### config.mk
export PLATFORM = asap7
export DESIGN_NAME = transmitter_txd
export DESIGN_NICKNAME = d
export VERILOG_FILES = /design/src/rtl/uart_pkg.sv /design/src/rtl/baud_tick_gen.sv /design/src/rtl/transmitter_txd.sv
export SDC_FILE = /design/constraint.sdc
export NUM_CORES = 1
export LEC_CHECK = 0
export ABC_CLOCK_PERIOD_IN_PS = 290
export CORE_ASPECT_RATIO = 1.5
export CORE_MARGIN = 1.5
export CORE_UTILIZATION = 45
export CORNER = BC
export CTS_CLUSTER_DIAMETER = 40
export DETAILED_ROUTE_END_ITERATION = 12
export DONT_BUFFER_PORTS = 1
export HOLD_SLACK_MARGIN = 12.0
export PLACE_DENSITY = 0.65
export SETUP_SLACK_MARGIN = 2.0
export SLEW_MARGIN = 20
export SYNTH_ARGS = -nofsm -noshare
export SYNTH_HDL_FRONTEND = slang
export SYNTH_SLANG_ARGS = --single-unit
### constraint.sdc
# times in ps, capacitances in fF
create_clock -name clk -period 290 [get_ports clk]
set_input_delay 43.5 -clock clk [delete_from_list [all_inputs] [get_ports clk]]
set_output_delay 43.5 -clock clk [all_outputs]
set_load 5 [all_outputs]
### src/rtl/uart_pkg.sv
// Shared types and helpers for the lab UART transmit/receive paths.
package uart_pkg;

  typedef enum logic [1:0] {
    IDLE  = 2'd0,
    START = 2'd1,
    DATA  = 2'd2,
    STOP  = 2'd3
  } tx_state_t;

  localparam int DATA_BITS = 8;

  function automatic int bit_cycles(input int clk_freq, input int baud);
    return clk_freq / baud;
  endfunction

endpackage

### src/rtl/baud_tick_gen.sv
// Bit-period counter: counts 0..BIT_CYCLES-1 and flags the last cycle of each bit.
module baud_tick_gen #(
  parameter int BIT_CYCLES = 16
) (
  input  logic clk,
  input  logic rst_n,
  input  logic clr,
  output logic tick
);

  localparam int CW = (BIT_CYCLES > 1) ? $clog2(BIT_CYCLES) : 1;
  localparam logic [CW-1:0] LAST = CW'(BIT_CYCLES - 1);

  logic [CW-1:0] cnt_r;

  // Counter register, held at zero while cleared and wrapping after the last cycle.
  always_ff @(posedge clk or negedge rst_n) begin
    if (!rst_n) begin
      cnt_r <= CW'(0);
    end else if (clr || (cnt_r == LAST)) begin
      cnt_r <= CW'(0);
    end else begin
      cnt_r <= cnt_r + CW'(1);
    end
  end

  assign tick = (cnt_r == LAST);

endmodule

### src/rtl/transmitter_txd.sv
// UART transmitter: one byte per send handshake, shifted out as an 8N1 frame on txd.
module transmitter_txd
  import uart_pkg::*;
#(
  parameter int CLK_FREQ = 100_000_000,
  parameter int BAUD     = 9_600
) (
  input  logic       clk,
  input  logic       rst_n,
  input  logic       send,
  input  logic [7:0] data,
  output logic       rdy,
  output logic       txd,
  output logic       txen
);

  localparam int BIT_CYCLES = bit_cycles(CLK_FREQ, BAUD);
  localparam int BCW        = $clog2(DATA_BITS);

  generate
    if (BIT_CYCLES < 2) begin : g_bit_cycles_check
      $error("transmitter_txd: CLK_FREQ/BAUD must be at least 2");
    end
  endgenerate

  tx_state_t            state_r, next_state_s;
  logic [DATA_BITS-1:0] shreg_r, next_shreg_s;
  logic [BCW-1:0]       bit_cnt_r, next_bit_cnt_s;
  logic                 txd_r, rdy_r, txen_r, next_txd_s;
  logic                 tick_s, clr_s;

  assign clr_s = (state_r == IDLE);

  baud_tick_gen #(.BIT_CYCLES(BIT_CYCLES)) u_baud (
    .clk   (clk),
    .rst_n (rst_n),
    .clr   (clr_s),
    .tick  (tick_s)
  );

  // Next-state, shift and line-level decode.
  always_comb begin
    next_state_s   = state_r;
    next_shreg_s   = shreg_r;
    next_bit_cnt_s = bit_cnt_r;
    next_txd_s     = 1'b1;
    case (state_r)
      IDLE: begin
        if (send) begin
          next_state_s   = START;
          next_shreg_s   = data;
          next_bit_cnt_s = BCW'(0);
        end else begin
          next_state_s = IDLE;
        end
      end
      START: begin
        if (tick_s) next_state_s = DATA;
        else        next_state_s = START;
      end
      DATA: begin
        if (tick_s) begin
          next_shreg_s   = {1'b0, shreg_r[DATA_BITS-1:1]};
          next_bit_cnt_s = bit_cnt_r + BCW'(1);
          if (bit_cnt_r == BCW'(DATA_BITS - 1)) next_state_s = STOP;
          else                                  next_state_s = DATA;
        end else begin
          next_state_s = DATA;
        end
      end
      STOP: begin
        if (tick_s) next_state_s = IDLE;
        else        next_state_s = STOP;
      end
      default: next_state_s = IDLE;
    endcase

    // txd is registered, so it is decoded from where the FSM is heading.
    case (next_state_s)
      IDLE:    next_txd_s = 1'b1;
      START:   next_txd_s = 1'b0;
      DATA:    next_txd_s = next_shreg_s[0];
      STOP:    next_txd_s = 1'b1;
      default: next_txd_s = 1'b1;
    endcase
  end

  // State, datapath and registered line outputs.
  always_ff @(posedge clk or negedge rst_n) begin
    if (!rst_n) begin
      state_r   <= IDLE;
      shreg_r   <= {DATA_BITS{1'b0}};
      bit_cnt_r <= BCW'(0);
      txd_r     <= 1'b1;
      rdy_r     <= 1'b1;
      txen_r    <= 1'b0;
    end else begin
      state_r   <= next_state_s;
      shreg_r   <= next_shreg_s;
      bit_cnt_r <= next_bit_cnt_s;
      txd_r     <= next_txd_s;
      rdy_r     <= (next_state_s == IDLE);
      txen_r    <= (next_state_s != IDLE);
    end
  end

  assign txd  = txd_r;
  assign rdy  = rdy_r;
  assign txen = txen_r;

endmodule

# ---- Word-level counts from Yosys, hierarchy flattened
# Index checks and enable logic that the tools add are counted.
dict set report classes {
  muxes 14
  add_sub_neg 2
  n_eq_ne 10
  n_reduce_logical 7
}
# cell n
set ops {}
lappend ops {{$mux 8} 2}
lappend ops {{$pmux 8 s2} 1}
lappend ops {{$add 14x1->14 const B} 1}
lappend ops {{$eq 14x14->1 const B} 1}
lappend ops {{$mux 14} 1}
lappend ops {{$eq 2x2->1 const B} 4}
lappend ops {{$pmux 2 s4} 1}
lappend ops {{$mux 2} 3}
lappend ops {{$mux 3} 2}
lappend ops {{$pmux 3 s2} 1}
lappend ops {{$eq 2x1->1 const B} 2}
lappend ops {{$logic_not 2->1} 2}
lappend ops {{$ne 2x2->1 const B} 2}
lappend ops {{$reduce_bool 2->1} 2}
lappend ops {{$add 3x1->3 const B} 1}
lappend ops {{$eq 3x3->1 const B} 1}
lappend ops {{$pmux 1 s3} 1}
lappend ops {{$reduce_and 3->1} 1}
lappend ops {{$mux 1} 2}
lappend ops {{$reduce_or 2->1} 1}
lappend ops {{$logic_or 1x1->1} 1}
dict set report word_totals {
  input_bits 11
  reg_bits 30
  elab_cells 41
}

# ---- Logic depth before layout (Yosys ltp)
# Gate-level depths: netlist of the first run.
dict set report logic_depth {
  word_depth 7
  mapped_depth 7
  depth_no_buf 5
}

# ---- Hierarchy
# Synthesis of the first run repeated with hierarchy kept, for this count alone.
dict set report hier_totals {
  hier_cells 152
  area_unflattened_um2 23.328
}
# module cells_per_inst seq_area_each_um2 area_per_inst_um2 n_inst
set modules_own_cells {}
lappend modules_own_cells {transmitter_txd 85 6.065 12.889 1}
lappend modules_own_cells {baud_tick_gen 67 5.307 10.439 1}

# ---- Worst setup path before layout of the first run
# No wires, ideal clock.
dict set report synth_timing {
  path_type {reg2reg}
  from {register u_baud.cnt_r[0]}
  to {register u_baud.cnt_r[13]}
  arrival_time_ps 209.7
  stages_incl_launch_ff 6
  required_ps 275.4
  setup_ps 14.6
  setup_slack_ps 65.7
  path_buffers 0
  path_cell_list {DFFASRHQNx1 > OR5x1 > OR5x1 > OR5x1 > XNOR2x1 > AND2x4}
}
dict set report synth_between {
  elab_chain_cells 3
  word_cells_on_any_way 4
  classes_between {add/sub: 1; eq/ne: 1; mux: 1; reduce/logical: 1}
}
# item line
set synth_rtl {}
lappend synth_rtl {{start, declared} baud_tick_gen.sv:14} ;# logic [CW-1:0] cnt_r;
lappend synth_rtl {{start signal, assigned} baud_tick_gen.sv:23} ;# cnt_r <= cnt_r + CW'(1);
lappend synth_rtl {{branches (longest 2 deep; another with $add 14x1->14)} n/a}
lappend synth_rtl {{$mux 14 *} baud_tick_gen.sv:20} ;# end else if (clr || (cnt_r == LAST)) begin
# Every way passes the cells marked *.
# A chain may end at the register's enable or synchronous reset.

# ---- Worst setup path after layout of the first run
# Same ends and word-level chain as after synthesis.

==> impl_metrics.ini, run 1 <==
[pwr]
intPower_mw = 0.254
p_sw_mw = 0.115
p_total_mw = 0.369
seqPwrFrac_pct = 46.7
pwr-share-comb_pct = 21.0
p_clk_share_pct = 32.3
swShare_pct = 31.2
peakVddDrop_v = 0.00536
leakage_nw = 11.3
power.density_nw_per_um2 = 14100

[timing]
setup_violations = 0
rsz0062_at_grt = false
tns_ps = 0
hold_viol = 0
slew_violations = 0
fin_skew_ps = 3.17
period_needed_ps = 237
maxSlewHeadroom_pct = 69.2
hold-worst-slack_ps = 17.4
fin_crit_sh_pct = 81.7
tightest_slew_ps = 98.5
finalWorstSetupSlack_ps = 53.2
max_clock_freq_mhz = 4220

[layout]
fin_util_pct = 54.7
final_area_um2 = 26.2
layout.cells.non_filler = 252
nets = 200
drive_gt1_share_pct = 14.7
layout-area-overhead-vs-synth_pct = 17.6
diodes = 0

[synthesis]
seq_area_frac_synth_pct = 51.0
yosys_warnings = 1
synth_comb_area_leader = simple AND/OR/NAND/NOR gates
yosys.area_share.simple_pct = 27.6
yosys.area.top_type = DFFASRHQNx1
ys_ff_latch = 30
synth.distinct_cells = 28
synthXorXnorAreaFrac_pct = 2.23
synthAdderAreaFrac_pct = 0
synth_top_cell_area_share_pct = 51.0
syn_area_per_cell_um2 = 0.146
postSynthCellCount = 153
syn-cell-area_um2 = 22.3
synth_area_leaders = DFFASRHQNx1, AND3x1, AO21x1, NAND2x1, INVx1
synth_compound_area_share_pct = 13.4

[critical_path]
crit_start = u_baud.cnt_r[0]
critPathMaxFanout = 6
critPathKind = reg -> reg
crit_required_ps = 314
worst_r2r_path_depth = 5
cp-end-kind = flip-flop
r2r_setup_slack_ps = 53
reg2reg_from = u_baud.cnt_r[0]
startpoint_type = flip-flop
reg2reg_to = u_baud.cnt_r[13]
arrival_ps = 261

[routing]
route.vias.total = 1513
drcViolationCount = 0
viasPerCell = 6.00
ant_nets = 0
wl_per_cell_um = 1.52
drt_iter0_drc = 18
dr.pass1.iters = 3
routed_wl_um = 383

[global_routing]
grt_max_degree = 31
grt_use_total_pct = 4.89
grt_pass1_vias = 1520
grt_pass1_wl_um = 661
gr-total-overflow = 0

[run]
cap_violations = 0

[cts]
clock_latency_ps = 36
cts_resized = 0
numCtsBuffers = 5
cts_buffer_depth = 2
clock-sinks = 30
postCtsSetupRepairBufs = 0
cts_tree = done
clockRootBuffer = BUFx2
clk_pin_slew_ps = 22
h-tree-depth = 2

[floorplanning]
start_util_pct = 46.5
core_um2 = 47.9
rows = 31
die_x_um = 8.74
design.portCount = 14
dieArea_um2 = 102
dieHeight_um = 11.6

[outcome]
outcome = finished clean

[place]
pre_cts_ws_ps = 57.6
place_congestion = 0.487
dp.cells = 241
io_buffers = 0
hpwl_um = 291
dpl_cell_area_um2 = 25.1

[min_path]
min_path_cells = 2
hold_end = shreg_r[6]
hold_path.startpoint = data[6]
hp-class = in -> reg
## how the worst max path moves through the flow
| stage | slack (ps) | cells past startpoint | end |
|---|---|---|---|
| 6_report | 53 | 5 | u_baud.cnt_r[13] |
| 5_1_grt | 50 | 5 | u_baud.cnt_r[13] |
| 4_1_cts | 54 | 5 | u_baud.cnt_r[13] |
| 3_5_place_dp | 58 | 5 | u_baud.cnt_r[13] |
| 3_3_place_gp | 61 | 5 | u_baud.cnt_r[13] |
| 2_1_floorplan | 66 | 5 | u_baud.cnt_r[13] |
## flip-flops by register name (all words and copies together), names as in the netlist
register	flops
u_baud.cnt_r	14
shreg_r	8
bit_cnt_r	3
state_r	2
rdy	1
txd	1
txen	1
## layout make-up
class / instances / area (um2)
Timing Repair Buffer: 3 / 0.219
Tie cell: 30 / 1.31
Tap cell: 62 / 1.81
Inverter: 23 / 1.01
Sequential cell: 30 / 11.4
Multi-Input combinational cell: 96 / 9.64
Clock buffer: 8 / 0.846
Fill cell: 259 / 21.7
## what timing repair did
action / 4_1_cts / 5_1_grt
setup endpoints to repair: 0 / 0
hold buffers: 3 / 0
hold endpoints to repair: 32 / 0
## power groups by stage
stage	Sequential (mW)	Combinational, mW	Clock [mW]
2_1_floorplan	0.172	0.0692	0
3_3_place_gp	0.175	0.0719	0
3_5_place_dp	0.176	0.0723	0
4_1_cts	0.172	0.0770	0.121
5_1_grt	0.174	0.0811	0.125
6_report	0.172	0.0772	0.119
## synth_stat cells
library cell / number
AND2x2: 4
AO22x1: 1
NAND2x1: 14
XNOR2x2: 1
OR4x1: 2
BUFx2: 3
OA211x2: 1
OR5x1: 6
OR2x2: 7
XNOR2x1: 1
AO221x1: 1
TIEHIx1: 1
OA21x2: 1
AND4x1: 3
NOR2x1: 2
AOI21x1: 1
AND2x4: 1
OR3x1: 5
XOR2x2: 1
AO32x1: 6
OA31x2: 1
AND5x1: 3
INVx1: 23
NOR3x1: 1
AO21x1: 14
DFFASRHQNx1: 30
OAI21x1: 2
AND3x1: 17
## cells in the final DEF, fill, tap and decap left out
master / synthesis / layout
XNOR2x1: 1 / 1
AND2x4: 1 / 1
AND4x1: 3 / 3
NOR3x1: 1 / 1
OR3x1: 5 / 5
AO32x1: 6 / 6
INVx1: 23 / 23
AO221x1: 1 / 1
OR4x1: 2 / 2
TIEHIx1: 1 / 30
OAI21x1: 2 / 2
XNOR2x2: 1 / 1
OA211x2: 1 / 1
AOI21x1: 1 / 1
DFFASRHQNx1: 30 / 30
AO22x1: 1 / 1
OR2x2: 7 / 7
XOR2x2: 1 / 1
BUFx12: 0 / 1
AND2x2: 4 / 4
AO21x1: 14 / 14
OA21x2: 1 / 1
BUFx8: 0 / 1
AND3x1: 17 / 17
AND5x1: 3 / 3
BUFx2: 3 / 9
OR5x1: 6 / 6
OA31x2: 1 / 1
NOR2x1: 2 / 2
NAND2x1: 14 / 14
## layer usage
metal	up-vias	GRT usage, %	wire length (um)
M1	577	-	-
M2	854	9.38	131
M3	70	11.1	217
M4	12	1.64	24
M5	0	1.50	9
M6	0	0	0
M7	-	0	0
## worst max-delay path, stage by stage (launching register included)
cell	delay [ps]
DFFASRHQNx1	58
OR5x1	47
OR5x1	48
OR5x1	42
XNOR2x1	12
AND2x4	15
## kinds of logic after synthesis
family / Yosys count
simple gates: 65
flops: 30
compound gates: 28
buf+inv: 26
xor+xnor: 3
other cells: 1
No activity file was read; power rests on OpenSTA's default activity.
==> run 2: changes to the inputs <==
- ABC_CLOCK_PERIOD_IN_PS: 290 -> 220
- clock period: 290 -> 220 ps (I/O delays scaled with it)
==> impl_metrics.ini, run 2 (synthesis gave the netlist of run 1 again) <==
[cts]
cts_tree = done
clock_latency_ps = 36
numCtsBuffers = 5
h-tree-depth = 2
clock-sinks = 30
cts_resized = 0
cts_buffer_depth = 2
clockRootBuffer = BUFx2
clk_pin_slew_ps = 19

[pwr]
swShare_pct = 33.1
pwr-share-comb_pct = 29.0
peakVddDrop_v = 0.00706
leakage_nw = 12.6
p_clk_share_pct = 23.1
seqPwrFrac_pct = 47.9
intPower_mw = 0.306
power.density_nw_per_um2 = 16700
p_total_mw = 0.458
p_sw_mw = 0.152

[floorplanning]
dieHeight_um = 11.6
design.portCount = 14
start_util_pct = 46.5
core_um2 = 47.9
rows = 31
dieArea_um2 = 102
die_x_um = 8.74

[timing]
rsz0062_at_grt = false
max_clock_freq_mhz = 4780
period_needed_ps = 209
fin_skew_ps = 2.81
maxSlewHeadroom_pct = 68.2
setup_violations = 0
slew_violations = 0
tns_ps = 0
hold_viol = 0
hold-worst-slack_ps = 18.2
fin_crit_sh_pct = 95.2
tightest_slew_ps = 102

[critical_path]
cp-end-kind = flip-flop
startpoint_type = flip-flop
critPathMaxFanout = 4
arrival_ps = 233
critPathKind = reg -> reg
crit_required_ps = 243

[global_routing]
m4_usage_pct = 1.64
grt.m2_usage_pct = 9.25
grt_pass1_vias = 1586
grt_pass1_wl_um = 686
busiest_layer = M3
grt_use_total_pct = 5.17
grt_max_degree = 31
m3_usage_pct = 12.2
gr-total-overflow = 0

[routing]
routed_wl_um = 407
drcViolationCount = 0
wl_m3_um = 238
drt_iter0_drc = 28
route.vias.total = 1580
viasPerCell = 5.85
wl_per_cell_um = 1.51
wl_m2_um = 136
ant_nets = 0
dr.pass1.iters = 2
route.m4.wl_um = 21

[layout]
mostFrequentLayoutCells = DFFASRHQNx1, TIEHIx1, INVx1
drive_gt1_share_pct = 22.1
fill_cells = 265
nets = 219
largest_reg_flops = 14
top_register = u_baud.cnt_r
final_area_um2 = 27.4
layout-area-overhead-vs-synth_pct = 23.0
reg_top3 = u_baud.cnt_r: 14 flops, shreg_r: 8 flops, bit_cnt_r: 3 flops
diodes = 0

[place]
hpwl_um = 311
place_congestion = 0.487
io_buffers = 0
dpl_cell_area_um2 = 26.0

[min_path]
hp-class = in -> reg

[run]
cap_violations = 0

[outcome]
outcome = finished clean
[run 2: cell types whose count changed in the layout (fill, tap and decap cells not counted)]
cell / before / now
BUFx8: 1 / 0
BUFx3: 0 / 10
BUFx2: 9 / 19
BUFx12: 1 / 0
[run 2: stage by stage]
stage,std cells,worst slack (ps),utilization [%]
after floorplan,182,2.44,-
after global placement,251,18.1,54.3
after detailed placement,251,15.5,54.3
after CTS,270,11.8,57.2
after global routing,270,5.25,57.2
final,270,10.7,57.2
[run 2: what timing repair did]
item                                    CTS  global route
endpoints found under the setup margin    0             0
hold buffers                             12             0
hold endpoints to repair                 40             0
setup buffers                             0             0
[run 2: power by group through the flow]
stage          clock [mW]  sequential [mW]  combinational, mW
2_1_floorplan           0            0.227             0.0912
3_3_place_gp            0            0.223              0.119
3_5_place_dp            0            0.224              0.121
4_1_cts             0.108            0.219              0.132
5_1_grt             0.116            0.221              0.139
6_report            0.106            0.219              0.133
[run 2: critical path: stages (launching register included)]
cell         delay [ps]
DFFASRHQNx1          53
OR5x1                38
OR5x1                37
OR5x1                41
XNOR2x1              12
AND2x4               15
[run 2: routing by layer]
metal | vias up | share of wire, %
M6 | 0 | 0
M4 | 11 | 5.2
M1 | 614 | -
M3 | 58 | 58
M7 | - | 0
M5 | 0 | 2.7
M2 | 897 | 33
[run 2: worst paths after layout]
path                                 start          endpoint  slack [ps]  cells after the start
setup reg to reg           u_baud.cnt_r[2]  u_baud.cnt_r[13]          11                      5
hold / removal                        send               rdy          18                      3
setup / recovery           u_baud.cnt_r[2]  u_baud.cnt_r[13]          11                      5
hold reg to reg                 shreg_r[6]        shreg_r[6]          49                      2
min in group asynchronous            rst_n              txen          23                      2
max in group asynchronous            rst_n               txd         154                      2
[run 2: cell type report]
class	count	area, um2	area share [%]
multi-input cells	96	9.64	35.2
well taps	62	1.81	6.60
clock buffers	7	0.510	1.86
tie cells	30	1.31	4.79
repair buffers	22	1.75	6.39
inverters	23	1.01	3.67
flip-flops and latches	30	11.4	41.5
==> run 3: changes to the inputs <==
- CTS_BUF_LIST: not set -> BUFx8_ASAP7_75t_R
- PLACE_DENSITY: 0.65 -> 0.59
==> impl_metrics.ini, run 3 (synthesis gave the netlist of run 1 again) <==
[min_path]
hp-class = in -> async

[critical_path]
critPathMaxFanout = 5
reg2reg_from = u_baud.cnt_r[1]
endpoint = u_baud.cnt_r[13]
cp_common_cell = OR5x1
crit_path_top_delay_cell = OR5x1
arrival_ps = 235
crit_start = u_baud.cnt_r[1]
crit_required_ps = 242
startpoint_type = flip-flop
r2r_setup_slack_ps = 7
critPathKind = reg -> reg
reg2reg_to = u_baud.cnt_r[13]
path_cells = OR5x1 > OR5x1 > OR5x1 > XNOR2x1 > AND2x4
worst_r2r_path_depth = 5
cp-end-kind = flip-flop
slowest_delay_ps = 46

[floorplanning]
core_um2 = 47.9
start_util_pct = 46.5
die_x_um = 8.74
dieArea_um2 = 102
dieHeight_um = 11.6
rows = 31
design.portCount = 14

[pwr]
power.density_nw_per_um2 = 20800
seqPwrFrac_pct = 37.0
p_sw_mw = 0.157
swShare_pct = 26.8
p_clk_share_pct = 40.0
leakage_nw = 13.5
peakVddDrop_v = 0.0100
intPower_mw = 0.431
pwr-share-comb_pct = 23.0

[timing]
max_clock_freq_mhz = 4690
fin_skew_ps = 1.41
rsz0062_at_grt = false
tightest_slew_ps = 99.4
slew_violations = 0
setup_violations = 0
tns_ps = 0
fin_crit_sh_pct = 96.9
period_needed_ps = 213
maxSlewHeadroom_pct = 68.9
hold_viol = 0

[global_routing]
grt_pass1_wl_um = 673
grt_use_total_pct = 5.03
grt_max_degree = 31
grt_pass1_vias = 1555
gr-total-overflow = 0

[layout]
drive_gt1_share_pct = 22.1
largest_reg_flops = 14
mostFrequentLayoutCells = DFFASRHQNx1, TIEHIx1, INVx1
fill_cells = 280
final_area_um2 = 28.2
top_register = u_baud.cnt_r
layout-area-overhead-vs-synth_pct = 26.7
diodes = 0
reg_top3 = u_baud.cnt_r: 14 flops, shreg_r: 8 flops, bit_cnt_r: 3 flops
nets = 218

[outcome]
outcome = finished clean

[routing]
wl_per_cell_um = 1.47
route.vias.total = 1551
dr.pass1.iters = 2
drcViolationCount = 0
ant_nets = 0
viasPerCell = 5.74
drt_iter0_drc = 21
routed_wl_um = 397

[cts]
clock_latency_ps = 35
cts_buffer_depth = 2
numCtsBuffers = 5
clock-sinks = 30
clk_pin_slew_ps = 10
cts_tree = done
cts_resized = 0
postCtsSetupRepairBufs = 0
h-tree-depth = 2
clockRootBuffer = BUFx8

[place]
hpwl_um = 304
io_buffers = 0
place_congestion = 0.490
dpl_cell_area_um2 = 26.1

[run]
cap_violations = 0
## run 3: worst min path at each step
stage,start,slack (ps),end,cells past startpoint
CTS,data[7],13,shreg_r[7],2
global placement,rst_n,13,rdy,0
global route,send,15,txen,3
finish,rst_n,14,txen,1
detailed placement,rst_n,14,rdy,0
floorplan,rst_n,7,rdy,0
## run 3: layer usage
metal	track usage [%]	vias to the layer above	wire [um]
M6	0	0	0
M5	1.74	0	13
M1	-	612	-
M4	1.44	14	17
M7	0	-	0
M3	11.8	53	230
M2	9.14	872	135
## run 3: power by group through the flow
stage / registers [mW] / clock network (mW) / logic (mW)
6_report: 0.218 / 0.235 / 0.136
5_1_grt: 0.219 / 0.246 / 0.142
4_1_cts: 0.218 / 0.238 / 0.135
3_5_place_dp: 0.221 / 0 / 0.127
3_3_place_gp: 0.220 / 0 / 0.126
2_1_floorplan: 0.227 / 0 / 0.0912
## run 3: repair_timing
action                                  CTS  global route
endpoints found under the hold margin    39             1
hold buffers                              9             1
endpoints found under the setup margin    0             1
## run 3: critical path, delay by kind of cell, from the launching register on
family | cells | cell delay (ps)
flops | 1 | 45
xor+xnor | 1 | 12
simple gates | 4 | 141
## run 3: layout make-up
type	instances	area [um2]	share of cell area (%)
tie	30	1.31	4.65
clock buffer	8	1.40	4.96
multi-input combinational	96	9.64	34.1
tap	62	1.81	6.40
sequential	30	11.4	40.3
timing repair buffer	21	1.69	5.99
inverter	23	1.01	3.56
## run 3: stage by stage
| stage | total power, mW | worst slack [ps] | cells | utilization, % | hold slack [ps] |
|---|---|---|---|---|---|
| after detailed placement | 0.348 | 7.78 | 252 | 54.5 | 13.5 |
| after global placement | 0.346 | 10.1 | 252 | 54.5 | 13.4 |
| final | 0.589 | 6.89 | 270 | 58.9 | 14.5 |
| after floorplan | 0.318 | 2.44 | 182 | - | 7.21 |
| after CTS | 0.591 | 6.24 | 269 | 58.8 | 12.7 |
| after global routing | 0.607 | 2.56 | 270 | 58.9 | 14.5 |
